<file path="config.mk">
export PLATFORM = ihp-sg13g2
export DESIGN_NAME = fifo_reader
export DESIGN_NICKNAME = d
export VERILOG_FILES = /design/src/rtl/fifo_reader.sv
export SDC_FILE = /design/constraint.sdc
export NUM_CORES = 1
export LEC_CHECK = 0
export ABC_AREA = 1
export BUFFER_PORTS_ARGS = -buffer_cell sg13g2_buf_2
export CAP_MARGIN = 10
export CORE_MARGIN = 25
export CORE_UTILIZATION = 55
export CTS_CLUSTER_DIAMETER = 60
export DETAILED_ROUTE_END_ITERATION = 7
export GPL_ROUTABILITY_DRIVEN = 0
export GPL_TIMING_DRIVEN = 0
export PLACE_DENSITY = 0.93
export RECOVER_POWER = 50
export SKIP_CTS_REPAIR_TIMING = 1
export SLEW_MARGIN = 10
export SYNTH_ARGS = -nofsm -noshare
export SYNTH_HDL_FRONTEND = slang
export SYNTH_SLANG_ARGS = --single-unit
</file>
<file path="constraint.sdc">
create_clock -name clk -period 2.8 [get_ports clk]
set_input_delay 0.56 -clock clk [delete_from_list [all_inputs] [get_ports clk]]
set_output_delay 0.56 -clock clk [all_outputs]
set_load 0.1 [all_outputs]
</file>
<file path="src/rtl/fifo_reader.sv">
// fifo_reader: pulls words from a first-word-fall-through-less FIFO (data one
// cycle after rd_en) into a 2-entry skid buffer and presents them on a
// valid/ready stream. Build with FIFO_READER_STATS_EN defined to include the
// saturating rd_count / stall_count statistics; otherwise both read as 0.
module fifo_reader #(
    parameter int unsigned FIFO_WIDTH = 16,
    parameter int unsigned CNT_WIDTH  = 16
) (
    input  logic                  clk,
    input  logic                  rst,
    input  logic                  en,
    output logic                  rd_en,
    input  logic [FIFO_WIDTH-1:0] data_out,
    input  logic                  empty,
    input  logic                  underflow,
    output logic                  m_valid,
    output logic [FIFO_WIDTH-1:0] m_data,
    input  logic                  m_ready,
    output logic                  underflow_err,
    output logic [CNT_WIDTH-1:0]  rd_count,
    output logic [CNT_WIDTH-1:0]  stall_count
);

    localparam int unsigned DEPTH = 2;

    localparam logic [1:0] ST_IDLE = 2'd0;
    localparam logic [1:0] ST_RUN  = 2'd1;
    localparam logic [1:0] ST_HOLD = 2'd2;

    logic [1:0]            state_q, state_d;
    logic [1:0]            occ_q, occ_d;
    logic                  pending_q, pending_d;
    logic                  wr_ptr_q, wr_ptr_d;
    logic                  rd_ptr_q, rd_ptr_d;
    logic                  underflow_err_q, underflow_err_d;
    logic [FIFO_WIDTH-1:0] mem_q [DEPTH];

    logic                  pop_c;
    logic                  wr_c;
    logic                  room_c;
    logic [1:0]            fill_d;

    // Stream side: the head is only visible while something is buffered.
    assign m_valid       = !rst && (occ_q != 2'd0);
    assign m_data        = m_valid ? mem_q[rd_ptr_q] : '0;
    assign pop_c         = m_valid && m_ready;
    assign underflow_err = underflow_err_q;

    // A returning read is dropped when the FIFO flags underflow for it.
    assign wr_c = pending_q && !underflow;

    // HOLD means buffered plus in-flight words fill both slots; only a pop frees one.
    assign room_c = (state_q != ST_HOLD) || pop_c;
    assign rd_en  = !rst && en && !empty && room_c;

    // Next-state: occupancy, pointers, in-flight flag and FSM state.
    always_comb begin
        occ_d           = occ_q + 2'(wr_c) - 2'(pop_c);
        pending_d       = rd_en;
        wr_ptr_d        = wr_ptr_q;
        rd_ptr_d        = rd_ptr_q;
        underflow_err_d = underflow_err_q || underflow;
        state_d         = ST_RUN;

        if (wr_c) begin
            wr_ptr_d = !wr_ptr_q;
        end
        if (pop_c) begin
            rd_ptr_d = !rd_ptr_q;
        end

        fill_d = occ_d + 2'(pending_d);
        case (fill_d)
            2'd0:    state_d = ST_IDLE;
            2'd1:    state_d = ST_RUN;
            default: state_d = ST_HOLD;
        endcase
    end

    // Control registers with synchronous reset.
    always_ff @(posedge clk) begin
        if (rst) begin
            state_q         <= ST_IDLE;
            occ_q           <= 2'd0;
            pending_q       <= 1'b0;
            wr_ptr_q        <= 1'b0;
            rd_ptr_q        <= 1'b0;
            underflow_err_q <= 1'b0;
        end else begin
            state_q         <= state_d;
            occ_q           <= occ_d;
            pending_q       <= pending_d;
            wr_ptr_q        <= wr_ptr_d;
            rd_ptr_q        <= rd_ptr_d;
            underflow_err_q <= underflow_err_d;
        end
    end

    // Buffer storage; contents are don't-care until occupancy covers them.
    always_ff @(posedge clk) begin
        if (wr_c) begin
            mem_q[wr_ptr_q] <= data_out;
        end
    end

`ifdef FIFO_READER_STATS_EN
    logic [CNT_WIDTH-1:0] rd_count_q, rd_count_d;
    logic [CNT_WIDTH-1:0] stall_count_q, stall_count_d;

    // Saturating statistics: words delivered and cycles stalled by the sink.
    always_comb begin
        rd_count_d    = rd_count_q;
        stall_count_d = stall_count_q;
        if (pop_c && (rd_count_q != '1)) begin
            rd_count_d = rd_count_q + CNT_WIDTH'(1);
        end
        if (m_valid && !m_ready && (stall_count_q != '1)) begin
            stall_count_d = stall_count_q + CNT_WIDTH'(1);
        end
    end

    // Statistics registers.
    always_ff @(posedge clk) begin
        if (rst) begin
            rd_count_q    <= '0;
            stall_count_q <= '0;
        end else begin
            rd_count_q    <= rd_count_d;
            stall_count_q <= stall_count_d;
        end
    end

    assign rd_count    = rd_count_q;
    assign stall_count = stall_count_q;
`else
    assign rd_count    = '0;
    assign stall_count = '0;
`endif

endmodule

</file>
## Word-level counts from Yosys, hierarchy flattened

Memory sizes are Yosys's and may differ from the RTL's. A register that Yosys moved wholly into a read port is not among the register bits.
Cells that the tools add are included.

- Add/subtract/negate cells: 3
- Multipliers: 0
- Div/mod/pow operators: 0
- Order comparisons: 0
- Equality and inequality tests: 2
- Shifts and indexed selects: 0
- Multiplexer cells: 6
- Bitwise logic cells: 0
- Reductions and logical operators: 15

Operators by type and width:

| kind | number |
|---|---|
| 2-to-1 mux 16 bit | 1 |
| logical AND 1 bit | 6 |
| zero test 1 bit | 5 |
| adder 2 x 1 -> 2 bit | 2 |
| 2-to-1 mux 1 bit | 4 |
| case mux 2 bit (2 select lines) | 1 |
| == test 2 x 1 -> 1 bit, second input constant | 1 |
| zero test 2 bit | 1 |
| logical OR 1 bit | 2 |
| inequality test 2 bit, second input constant | 1 |
| nonzero test 2 bit | 1 |
| subtractor 2 x 1 -> 2 bit | 1 |

- Register bits after elaboration: 8
- Bits in latches: 0
- Memory bits (writable): 32
- ROM bits: 0
- Bits of input ports: 22
- Memories kept: 1

Memories:

| memory | words | bits a word | read ports | clocked after Yosys merged registers in | wr ports | RTL line | text |
|---|---|---|---|---|---|---|---|
| mem_q | 2 | 16 | 1 | 1 | 1 | 36 | `logic [FIFO_WIDTH-1:0] mem_q [DEPTH];` |

## Logic depth before layout (Yosys ltp)

Gate-level depths: netlist of the first run.

- Depth after elaboration: 8
- Mapped depth: 11
- Depth with buffers taken out: 11

## Worst setup path before layout of the first run

Ideal clock, no wire load.

- Path type: in2out
- From: in rst
- To: out m_data[10]
- Arrival time: 2.009 ns
- Path slack: 0.231 ns
- Stages: 5
- Buffers on the path: 1
- Cell sequence: inv_4 nor2b_2 inv_1 buf_1 a21oi_1

- Word-level cells in the longest chain between the ends: 3

RTL lines:

| item | RTL line | text |
|---|---|---|
| start: declaration | 10 | `input logic rst,` |
| zero test 1 bit | 44 | `assign m_valid = !rst && (occ_q != 2'd0);` |
| logical AND 1 bit | 44 |  |
| via m_valid | 16 | `output logic m_valid,` |
| 2-to-1 mux 16 bit | 45 | `assign m_data = m_valid ? mem_q[rd_ptr_q] : '0;` |
| end: declaration | 17 | `output logic [FIFO_WIDTH-1:0] m_data,` |

The timed path passes the listed nets, and every way through them passes these cells.

## Worst setup path in the final report of the first run

- From: in rst
- To: out m_data[8]

- Word-level cells in the longest chain between the ends: 3

RTL lines:

| item | RTL line |
|---|---|
| zero test 1 bit | 44 |
| logical AND 1 bit | 44 |
| 2-to-1 mux 16 bit | 45 |

Every way passes these cells.

==> flow_metrics.env, run 1 <==
export IMPL_post_synth_cell_types=21
export IMPL_max_clock_freq_ghz=0.432
export IMPL_final_layout_size_suffix_gt1_share_pct=13.7
export IMPL_dominantRegCellSynth="sg13g2_dfrbpq_1"
export IMPL_numPortBuffers=40
export IMPL_fp_row_count=21
export IMPL_clock_skew_ns=0.00196
export IMPL_grt_antenna_before_repair=0
export IMPL_signal_arrival_time_at_the_worst_endpoint_ns=1.75
export IMPL_netlist_area_mm2=0.00374
export IMPL_run_status="finished clean"
export IMPL_type_of_destination_of_the_critical_path="output pin"
export IMPL_seq_power_share_pct=65.3
export IMPL_die_area_mm2=0.0175
export IMPL_average_footprint_of_a_synthesized_cell_um2=14.5
export IMPL_grt_pass1_wl_mm=12.7
export IMPL_path_type_of_the_worst_setup_path="input pin to output pin"
export IMPL_seqCellArea_mm2=0.00201
export IMPL_worstPathRequired_ns=2.24
export IMPL_critPathMaxFanout=8
export IMPL_drt_pass1_iterations=5
export IMPL_worst_setup_path_start_kind="input pin"
export IMPL_ys_seq_elements=41
export IMPL_leakage_power_summed_over_all_cells_nw=125
export IMPL_cts_tree="done"
export IMPL_relSlewSlack_pct=83.2
export IMPL_place_detailed_hpwl_mm=6.65
export IMPL_intPower_mw=1.09
export IMPL_switching_share_pct=23.9
export IMPL_die_width_um=132
export IMPL_design_core_area_mm2=0.00648
export IMPL_grt_remaining_overflow=0
export IMPL_number_of_max_cap_violations=0
export IMPL_period_minus_slack_ns=2.31
export IMPL_effective_utilization_at_floorplan_pct=57.8
export IMPL_netlist_area_leader_share_pct=53.7
export IMPL_fanout_violations=0
export IMPL_routed_via_count=1793
export IMPL_cts_buffers=9
export IMPL_drc=0
export IMPL_maxSlewViolCount=0
export IMPL_number_of_drc_violations_after_detailed_routing_iteration_0=126
export IMPL_area_growth_pct=29.3
export IMPL_filler_cell_count=315
export IMPL_track_usage_pct=6.70
export IMPL_yosys_top_cells_count="sg13g2_buf_1, sg13g2_dfrbpq_1, sg13g2_a21oi_1"
export IMPL_drt_vias_per_instance=4.54
export IMPL_synth_warnings=1
export IMPL_synth_sequential_area_ratio_pct=53.7
export IMPL_metal3_wirelength_mm=3.39
export IMPL_n_antenna_cell=0
export IMPL_netlist_top_cell_by_area="sg13g2_dfrbpq_1"
export IMPL_irDropWorstVdd_mv=5.37
export IMPL_worst_hold_path_type="flip-flop to flip-flop"
export IMPL_grt_pass1_vias=1896
export IMPL_clkLatencyLatePin_ns=0.22
export IMPL_cts_num_sinks=41
export IMPL_final_hold_worst_slack_ns=0.295
export IMPL_pwr_share_clk_pct=18.2
export IMPL_chipHeight_um=132
export IMPL_finalHoldViolations=0
export IMPL_post_synth_top_count_cell="sg13g2_buf_1"
export IMPL_final_period_utilization_pct=82.7
export IMPL_fin_setup_tns_ns=0
export IMPL_detailedPlace_worstSlack_ns=0.629
export IMPL_routed_wirelength_mm=8.26
export IMPL_netlist_top_cells_area="sg13g2_dfrbpq_1, sg13g2_a21oi_1, sg13g2_buf_1, sg13g2_nand2_1, sg13g2_nor2_1"
export IMPL_fin_ws_ns=0.485
export IMPL_finalSetupViolations=0
export IMPL_share_comb_of_total_power_pct=16.5
export IMPL_pin_count=73
export IMPL_highest_signal_layer="Metal4"
export IMPL_routed_wl_metal4_um=351
export IMPL_multi_input_area_mm2=0.00125
export IMPL_setup_repair_after_global_routing_missed_its_margin="no"
export IMPL_grt_max_degree=9
export IMPL_max_slew_worst_pin_slew_ns=0.421
export IMPL_clock_pin_slew_reported_for_the_worst_setup_and_hold_paths_after_clock_tree_synthesis_ns=0.04
export IMPL_synth_cells=258
export IMPL_ctsRootBufferMaster="sg13g2_buf_4"
export IMPL_drt_wirelength_per_cell_um=20.9
export IMPL_max_clock_path_buffers=2
export IMPL_tap_cell_count=0
export IMPL_cts_htree_levels=3
export IMPL_p_sw_uw=342
export IMPL_routedLengthmetal2_mm=4.52
export IMPL_drtAntennaViolNets=0
export IMPL_finish_net_count=412
export IMPL_power_density_mw_per_mm2=296
logic make-up after synthesis:
logic type / synth area share [%]
and+or+nand+nor: 19.5
buffers and inverters: 12.1
AOI/OAI and AO/OA: 13.5
DFF: 53.7
xor gates and xnor gates: 0.776
other: 0.388
cell type report:
type	instances	share of cell area, %
Buffer	42	6.30
Clock buffer	9	2.70
Clock inverter	7	0.788
Inverter	26	2.96
Multi-Input combinational cell	147	25.8
Sequential cell	41	41.5
Tie cell	73	11.0
Timing Repair Buffer	50	8.93
registers in the layout, indices dropped and copies added (netlist names), named ones only:
signal	count
pending_q	1
wr_ptr_q	1
rd_ptr_q	1
occ_q	2
state_q	2
mem_q	32
underflow_err	1
cell usage in the layout (no fill, tap or decap):
master	netlist	final
sg13g2_nand3_1	3	3
sg13g2_dfrbpq_1	41	41
sg13g2_xnor2_1	2	2
sg13g2_a21oi_1	37	37
sg13g2_buf_4	0	9
sg13g2_buf_2	0	38
sg13g2_tiehi	1	41
sg13g2_o21ai_1	17	17
sg13g2_nor2b_1	1	2
sg13g2_nand2_1	36	39
sg13g2_inv_2	1	1
sg13g2_nand2b_1	16	16
sg13g2_inv_1	24	32
sg13g2_a21oi_2	1	1
sg13g2_nor2_1	23	23
sg13g2_buf_1	42	54
sg13g2_tielo	1	32
sg13g2_nand2_2	7	4
sg13g2_nor3_1	1	1
sg13g2_nand3b_1	1	1
sg13g2_nor2_2	1	1
power by group through the flow:
stage	clock, mW	combinational (mW)	sequential (mW)
final	0.260	0.236	0.934
after global routing	0.294	0.259	0.938
after CTS	0.266	0.233	0.934
after global placement	0	0.223	0.939
after floorplan	0	0.193	0.938
after detailed placement	0	0.231	0.943
per-layer routing:
layer	vias up	GRT usage [%]
Metal5	-	0
Metal4	0	0
Metal3	51	9.54
Metal2	733	18.3
Metal1	1009	-
through the flow:
stage | instance area, µm² | utilization, % | power, mW | cells
after floorplan | 4260 | - | 1.13 | 329
after global placement | 4620 | 71.3 | 1.16 | 369
after detailed placement | 4690 | 72.4 | 1.17 | 379
after CTS | 4860 | 75.0 | 1.43 | 395
after global routing | 4840 | 74.7 | 1.49 | 395
final | 4840 | 74.7 | 1.43 | 395
final timing paths:
path / startpoint / endpoint / slack [ns] / cells after the start
min: mem_q[0][10] / mem_q[0][10] / 0.29 / 2
max: rst / m_data[8] / 0.49 / 8
max reg2reg: occ_q[0] / state_q[1] / 1.59 / 11
min reg2reg: mem_q[0][10] / mem_q[0][10] / 0.29 / 2
critical path, stage by stage:
cell,delay (ns)
sg13g2_buf_1,0.09
sg13g2_inv_1,0.10
sg13g2_nor2b_1,0.19
sg13g2_inv_1,0.16
sg13g2_buf_1,0.13
sg13g2_buf_1,0.17
sg13g2_a21oi_1,0.11
sg13g2_buf_2,0.24
(Power assumes the default switching activity.)
==> inputs of run 2 (changes only) <==
Settings changed: ABC_AREA 1 to 0, CORE_UTILIZATION 55 to 47, PLACE_DENSITY 0.93 to 0.85.
Clock period 2.8 ns to 1.88 ns, I/O delays scaled along.
==> flow_metrics.env, run 2 <==
export IMPL_clock_pin_slew_reported_for_the_worst_setup_and_hold_paths_after_clock_tree_synthesis_ns=0.04
export IMPL_yosys_top_cells_count="sg13g2_dfrbpq_1, sg13g2_buf_1, sg13g2_mux2_1"
export IMPL_tap_cell_count=0
export IMPL_drt_pass1_iterations=4
export IMPL_ctsRootBufferMaster="sg13g2_buf_4"
export IMPL_chipHeight_um=141
export IMPL_critPathMaxFanout=8
export IMPL_registers_top_by_ff_count="mem_q"
export IMPL_drc=0
export IMPL_area_growth_pct=30.2
export IMPL_drtAntennaViolNets=0
export IMPL_ys_seq_elements=41
export IMPL_netlist_top_cell_by_area="sg13g2_dfrbpq_1"
export IMPL_finish_net_count=367
export IMPL_number_of_drc_violations_after_detailed_routing_iteration_0=68
export IMPL_period_minus_slack_ns=1.75
export IMPL_setup_repair_after_global_routing_missed_its_margin="no"
export IMPL_mostFrequentLayoutCells="sg13g2_buf_1, sg13g2_dfrbpq_1, sg13g2_tiehi, sg13g2_mux2_1, sg13g2_tielo"
export IMPL_cp_startpoint="occ_q[1]"
export IMPL_cts_htree_levels=3
export IMPL_holdCritStartpoint="rst"
export IMPL_multi_input_area_mm2=0.00146
export IMPL_grt_pass1_wl_mm=11.2
export IMPL_layout_core_utilization_pct=64.8
export IMPL_routed_via_count=1511
export IMPL_finalHoldViolations=0
export IMPL_drt_vias_per_instance=4.32
export IMPL_leakage_power_summed_over_all_cells_nw=201
export IMPL_clkLatencyLatePin_ns=0.22
export IMPL_detailedPlace_worstSlack_ns=0.0172
export IMPL_commonest_non_fill_non_tap_cell_in_the_layout="sg13g2_buf_1"
export IMPL_pin_count=73
export IMPL_signal_arrival_time_at_the_worst_endpoint_ns=1.37
export IMPL_grt_antenna_before_repair=0
export IMPL_run_status="finished clean"
export IMPL_power_density_mw_per_mm2=410
export IMPL_cts_num_sinks=41
export IMPL_biggestRegsByFlops="mem_q: 32 flops, occ_q: 2 flops, state_q: 2 flops"
export IMPL_die_area_mm2=0.0199
export IMPL_grt_max_degree=9
export IMPL_post_synth_cell_types=30
export IMPL_netlist_top_cells_area="sg13g2_dfrbpq_1, sg13g2_mux2_1, sg13g2_buf_1, sg13g2_nor2_1, sg13g2_a21oi_1"
export IMPL_grt_remaining_overflow=0
export IMPL_effective_utilization_at_floorplan_pct=49.7
export IMPL_worstPathRequired_ns=1.50
export IMPL_finalInstanceArea_mm2=0.00508
export IMPL_type_of_destination_of_the_critical_path="output pin"
export IMPL_netlist_area_leader_share_pct=51.5
export IMPL_synth_warnings=1
export IMPL_number_of_max_cap_violations=0
export IMPL_relSlewSlack_pct=81.8
export IMPL_post_synth_top_count_cell="sg13g2_dfrbpq_1"
export IMPL_largest_reg_flops=32
export IMPL_path_type_of_the_worst_setup_path="flip-flop to output pin"
export IMPL_numPortBuffers=39
export IMPL_synth_sequential_area_ratio_pct=51.5
export IMPL_final_layout_size_suffix_gt1_share_pct=16.3
export IMPL_cts_buffers=9
export IMPL_clock_skew_ns=0.00399
export IMPL_max_clock_freq_ghz=0.572
export IMPL_grt_pass1_vias=1627
export IMPL_max_clock_path_buffers=2
export IMPL_fp_row_count=23
export IMPL_fanout_violations=0
export IMPL_dominantRegCellSynth="sg13g2_dfrbpq_1"
export IMPL_netlist_area_mm2=0.00390
export IMPL_irDropWorstVdd_mv=1.64
export IMPL_worst_hold_path_type="input pin to flip-flop"
export IMPL_fin_ws_ns=0.130
export IMPL_crit_reg2reg_launch="pending_q"
export IMPL_routed_wirelength_mm=7.47
export IMPL_average_footprint_of_a_synthesized_cell_um2=18.2
export IMPL_place_detailed_hpwl_mm=6.32
export IMPL_track_usage_pct=5.24
export IMPL_synth_cells=215
export IMPL_drt_wirelength_per_cell_um=21.3
export IMPL_seqCellArea_mm2=0.00201
export IMPL_maxSlewViolCount=0
export IMPL_design_core_area_mm2=0.00785
export IMPL_cts_tree="done"
export IMPL_max_slew_worst_pin_slew_ns=0.455
export IMPL_placed_cell_area_mm2=0.00484
export IMPL_filler_cell_count=407
export IMPL_final_period_utilization_pct=93.1
export IMPL_worst_setup_path_start_kind="flip-flop"
export IMPL_die_width_um=141
export IMPL_finalSetupViolations=0
export IMPL_n_antenna_cell=0
run 2: changes by cell type after synthesis, sizes merged, moves of 3 or more:
cell / change
and2: +3
nand2b: -13
nand2: -38
nor3: +3
nand3: -3
nor2: +3
inv: -24
nor2b: +17
o21ai: -15
mux2: +34
a21oi: -19
run 2: stage by stage:
step	total power, mW	hold WS (ns)	TNS, ns	std cells
floorplan	1.65	0.297	0	286
global placement	1.69	0.290	0	325
detailed placement	1.71	0.295	0	334
CTS	2.09	0.259	-0.999	350
global route	2.16	0.250	0	350
finish	2.08	0.267	0	350
run 2: logic make-up after synthesis:
| logic type | after synthesis | share of synthesized area, % |
|---|---|---|
| muxes | 34 | 15.8 |
| xor gates and xnor gates | 3 | 1.12 |
| and+or+nand+nor | 66 | 14.7 |
| DFF | 41 | 51.5 |
| buffers and inverters | 46 | 10.8 |
| AOI/OAI and AO/OA | 23 | 5.76 |
| other | 2 | 0.372 |
run 2: power by group:
group,switching (mW),internal [mW]
Sequential,0.0337,1.32
Combinational,0.220,0.125
Clock,0.198,0.187
Total,0.452,1.63
run 2: layer usage:
metal	routed length, µm	GRT usage (%)	vias up
Metal2	4500	14.0	595
Metal3	2880	7.70	12
Metal1	-	-	904
Metal4	94	0	0
Metal5	0	0	-
run 2: path summary, 6_finish.rpt:
kind                                       to  slack, ns  cells past startpoint
worst min-delay path            underflow_err       0.27                      2
worst max register to register    mem_q[0][9]       0.47                      6
worst max-delay path               m_data[14]       0.13                      8
worst min register to register  underflow_err       0.30                      2
run 2: worst max-delay path, cell delays in order, from the launching register on:
cell	delay (ns)
sg13g2_dfrbpq_1	0.23
sg13g2_buf_16	0.10
sg13g2_buf_2	0.11
sg13g2_nor2_1	0.06
sg13g2_or2_2	0.15
sg13g2_buf_2	0.09
sg13g2_buf_1	0.14
sg13g2_nor2_1	0.10
sg13g2_buf_4	0.18
run 2: final cells by class:
type | count | area share [%]
flip-flops and latches | 41 | 39.5
multi-input cells | 126 | 28.7
tie cells | 73 | 10.4
repair buffers | 49 | 10.3
plain buffers | 43 | 7.57
clock buffers | 9 | 2.57
clock inverters | 7 | 0.750
inverters | 2 | 0.214
==> inputs of run 3 (changes only) <==
==> constraint.sdc (replaced) <==
create_clock -name clk -period 1.88 [get_ports clk]
set_input_delay 0.376 -clock clk [delete_from_list [all_inputs] [get_ports clk]]
set_output_delay 0.376 -clock clk [all_outputs]
set_load 0.005 [all_outputs]
==> flow_metrics.env, run 3 (synthesis results as in run 2) <==
export IMPL_final_period_utilization_pct=90.8
export IMPL_cts_num_sinks=41
export IMPL_cts_buffers=9
export IMPL_number_of_drc_violations_after_detailed_routing_iteration_0=74
export IMPL_worstPathRequired_ns=1.50
export IMPL_area_growth_pct=27.7
export IMPL_max_clock_path_buffers=2
export IMPL_grt_remaining_overflow=0
export IMPL_fanout_violations=0
export IMPL_final_layout_size_suffix_gt1_share_pct=16.0
export IMPL_routed_via_count=1510
export IMPL_grt_util_metal2_pct=14.0
export IMPL_numPortBuffers=39
export IMPL_cp_buffers_inverters=5
export IMPL_irDropWorstVdd_mv=1.80
export IMPL_run_status="finished clean"
export IMPL_track_usage_pct=5.24
export IMPL_drt_vias_per_instance=4.31
export IMPL_routed_wirelength_mm=7.47
export IMPL_fin_total_pwr_mw=1.94
export IMPL_leakage_power_summed_over_all_cells_nw=203
export IMPL_ctsRootBufferMaster="sg13g2_buf_4"
export IMPL_crit_path_top_delay_cell="sg13g2_dfrbpq_1"
export IMPL_cp_startpoint="occ_q[1]"
export IMPL_final_hold_worst_slack_ns=0.267
export IMPL_finish_net_count=367
export IMPL_pin_count=73
export IMPL_cp_depth=8
export IMPL_intPower_mw=1.63
export IMPL_use_metal3_pct=7.70
export IMPL_fp_row_count=23
export IMPL_registers_top_by_ff_count="mem_q"
export IMPL_place_detailed_instances=334
export IMPL_crit_reg2reg_launch="pending_q"
export IMPL_critPathMaxFanout=8
export IMPL_grt_pass1_vias=1627
export IMPL_cts_htree_levels=3
export IMPL_clock_skew_ns=0.00399
export IMPL_gr_max_usage_layer="Metal2"
export IMPL_pwr_share_clk_pct=19.8
export IMPL_endpoint="m_data[12]"
export IMPL_mostFrequentLayoutCells="sg13g2_buf_1, sg13g2_dfrbpq_1, sg13g2_tiehi, sg13g2_buf_2, sg13g2_mux2_1"
export IMPL_worst_setup_path_start_kind="flip-flop"
export IMPL_detailedPlace_worstSlack_ns=0.141
export IMPL_period_minus_slack_ns=1.71
export IMPL_finalHoldViolations=0
export IMPL_drt_pass1_iterations=4
export IMPL_chipHeight_um=141
export IMPL_fin_setup_tns_ns=0
export IMPL_finalSetupViolations=0
export IMPL_clock_pin_slew_reported_for_the_worst_setup_and_hold_paths_after_clock_tree_synthesis_ns=0.04
export IMPL_die_width_um=141
export IMPL_signal_arrival_time_at_the_worst_endpoint_ns=1.33
export IMPL_cts_tree="done"
export IMPL_maxSlewViolCount=0
export IMPL_grt_pass1_wl_mm=11.2
export IMPL_max_clock_freq_ghz=0.586
export IMPL_gr_metal4_demand_resource_pct=0
export IMPL_grt_antenna_before_repair=0
export IMPL_seq_power_share_pct=69.7
export IMPL_worst_path_largest_cell_delay_ns=0.23
export IMPL_path_type_of_the_worst_setup_path="flip-flop to output pin"
export IMPL_relSlewSlack_pct=81.8
export IMPL_number_of_max_cap_violations=0
export IMPL_commonest_non_fill_non_tap_cell_in_the_layout="sg13g2_buf_1"
export IMPL_effective_utilization_at_floorplan_pct=49.7
export IMPL_p_sw_uw=314
export IMPL_clkLatencyLatePin_ns=0.22
export IMPL_largest_reg_flops=32
export IMPL_fin_ws_ns=0.173
export IMPL_type_of_destination_of_the_critical_path="output pin"
export IMPL_finalNonFillerCells=350
export IMPL_n_antenna_cell=0
export IMPL_drc=0
export IMPL_worst_hold_path_type="input pin to flip-flop"
export IMPL_share_comb_of_total_power_pct=10.6
export IMPL_place_detailed_hpwl_mm=6.32
export IMPL_drt_wirelength_per_cell_um=21.4
export IMPL_critical_path_cell_chain="buf_16 > buf_1 > nor2_1 > or2_2 > buf_2 > buf_1 > nor2_1 > buf_2"
export IMPL_max_slew_worst_pin_slew_ns=0.456
export IMPL_timing_reg2reg_setup_slack_ns=0.46
export IMPL_worst_reg2reg_path_length_in_cells=6
export IMPL_design_core_area_mm2=0.00785
export IMPL_power_density_mw_per_mm2=390
export IMPL_worst_path_dominant_cell_family="buffers and inverters"
export IMPL_critical_path_reg2reg_endpoint="mem_q[0][13]"
export IMPL_setup_repair_after_global_routing_missed_its_margin="no"
export IMPL_grt_max_degree=9
export IMPL_die_area_mm2=0.0199
export IMPL_drtAntennaViolNets=0
export IMPL_switching_share_pct=16.1
export IMPL_biggestRegsByFlops="mem_q: 32 flops, occ_q: 2 flops, state_q: 2 flops"
export IMPL_tap_cell_count=0
run 3: metal layers:
layer   up-vias  part of all wire [%]  routed length, µm
Metal1      902                     -                  -
Metal2      600                    60               4490
Metal3        8                    39               2920
Metal4        0                  0.87                 65
Metal5        -                     0                  0
run 3: how the worst min path moves through the flow:
stage	startpoint	to	cells after the start
floorplan	underflow_err	underflow_err	2
global placement	underflow_err	underflow_err	2
detailed placement	underflow_err	underflow_err	2
CTS	rst	underflow_err	2
global route	rst	wr_ptr_q	2
finish	rst	underflow_err	2
run 3: cell type report:
class	count	area, µm²
Clock inverter	7	38.1
Timing Repair Buffer	49	423
Fill cell	417	2860
Inverter	2	10.9
Clock buffer	9	131
Tie cell	73	530
Sequential cell	41	2010
Multi-Input combinational cell	126	1460
Buffer	43	385
run 3: per-stage QoR:
| stage | instance area, µm² | utilization (%) |
|---|---|---|
| 5_1_grt | 4980 | 63.5 |
| 4_1_cts | 5010 | 63.8 |
| 2_1_floorplan | 4420 | - |
| 6_report | 4980 | 63.5 |
| 3_3_place_gp | 4770 | 60.8 |
| 3_5_place_dp | 4840 | 61.7 |
run 3: power groups by stage:
| stage | clock network, mW | registers [mW] | logic (mW) |
|---|---|---|---|
| global placement | 0 | 1.36 | 0.193 |
| CTS | 0.396 | 1.35 | 0.201 |
| global route | 0.431 | 1.36 | 0.233 |
| floorplan | 0 | 1.36 | 0.159 |
| finish | 0.384 | 1.35 | 0.205 |
| detailed placement | 0 | 1.37 | 0.199 |
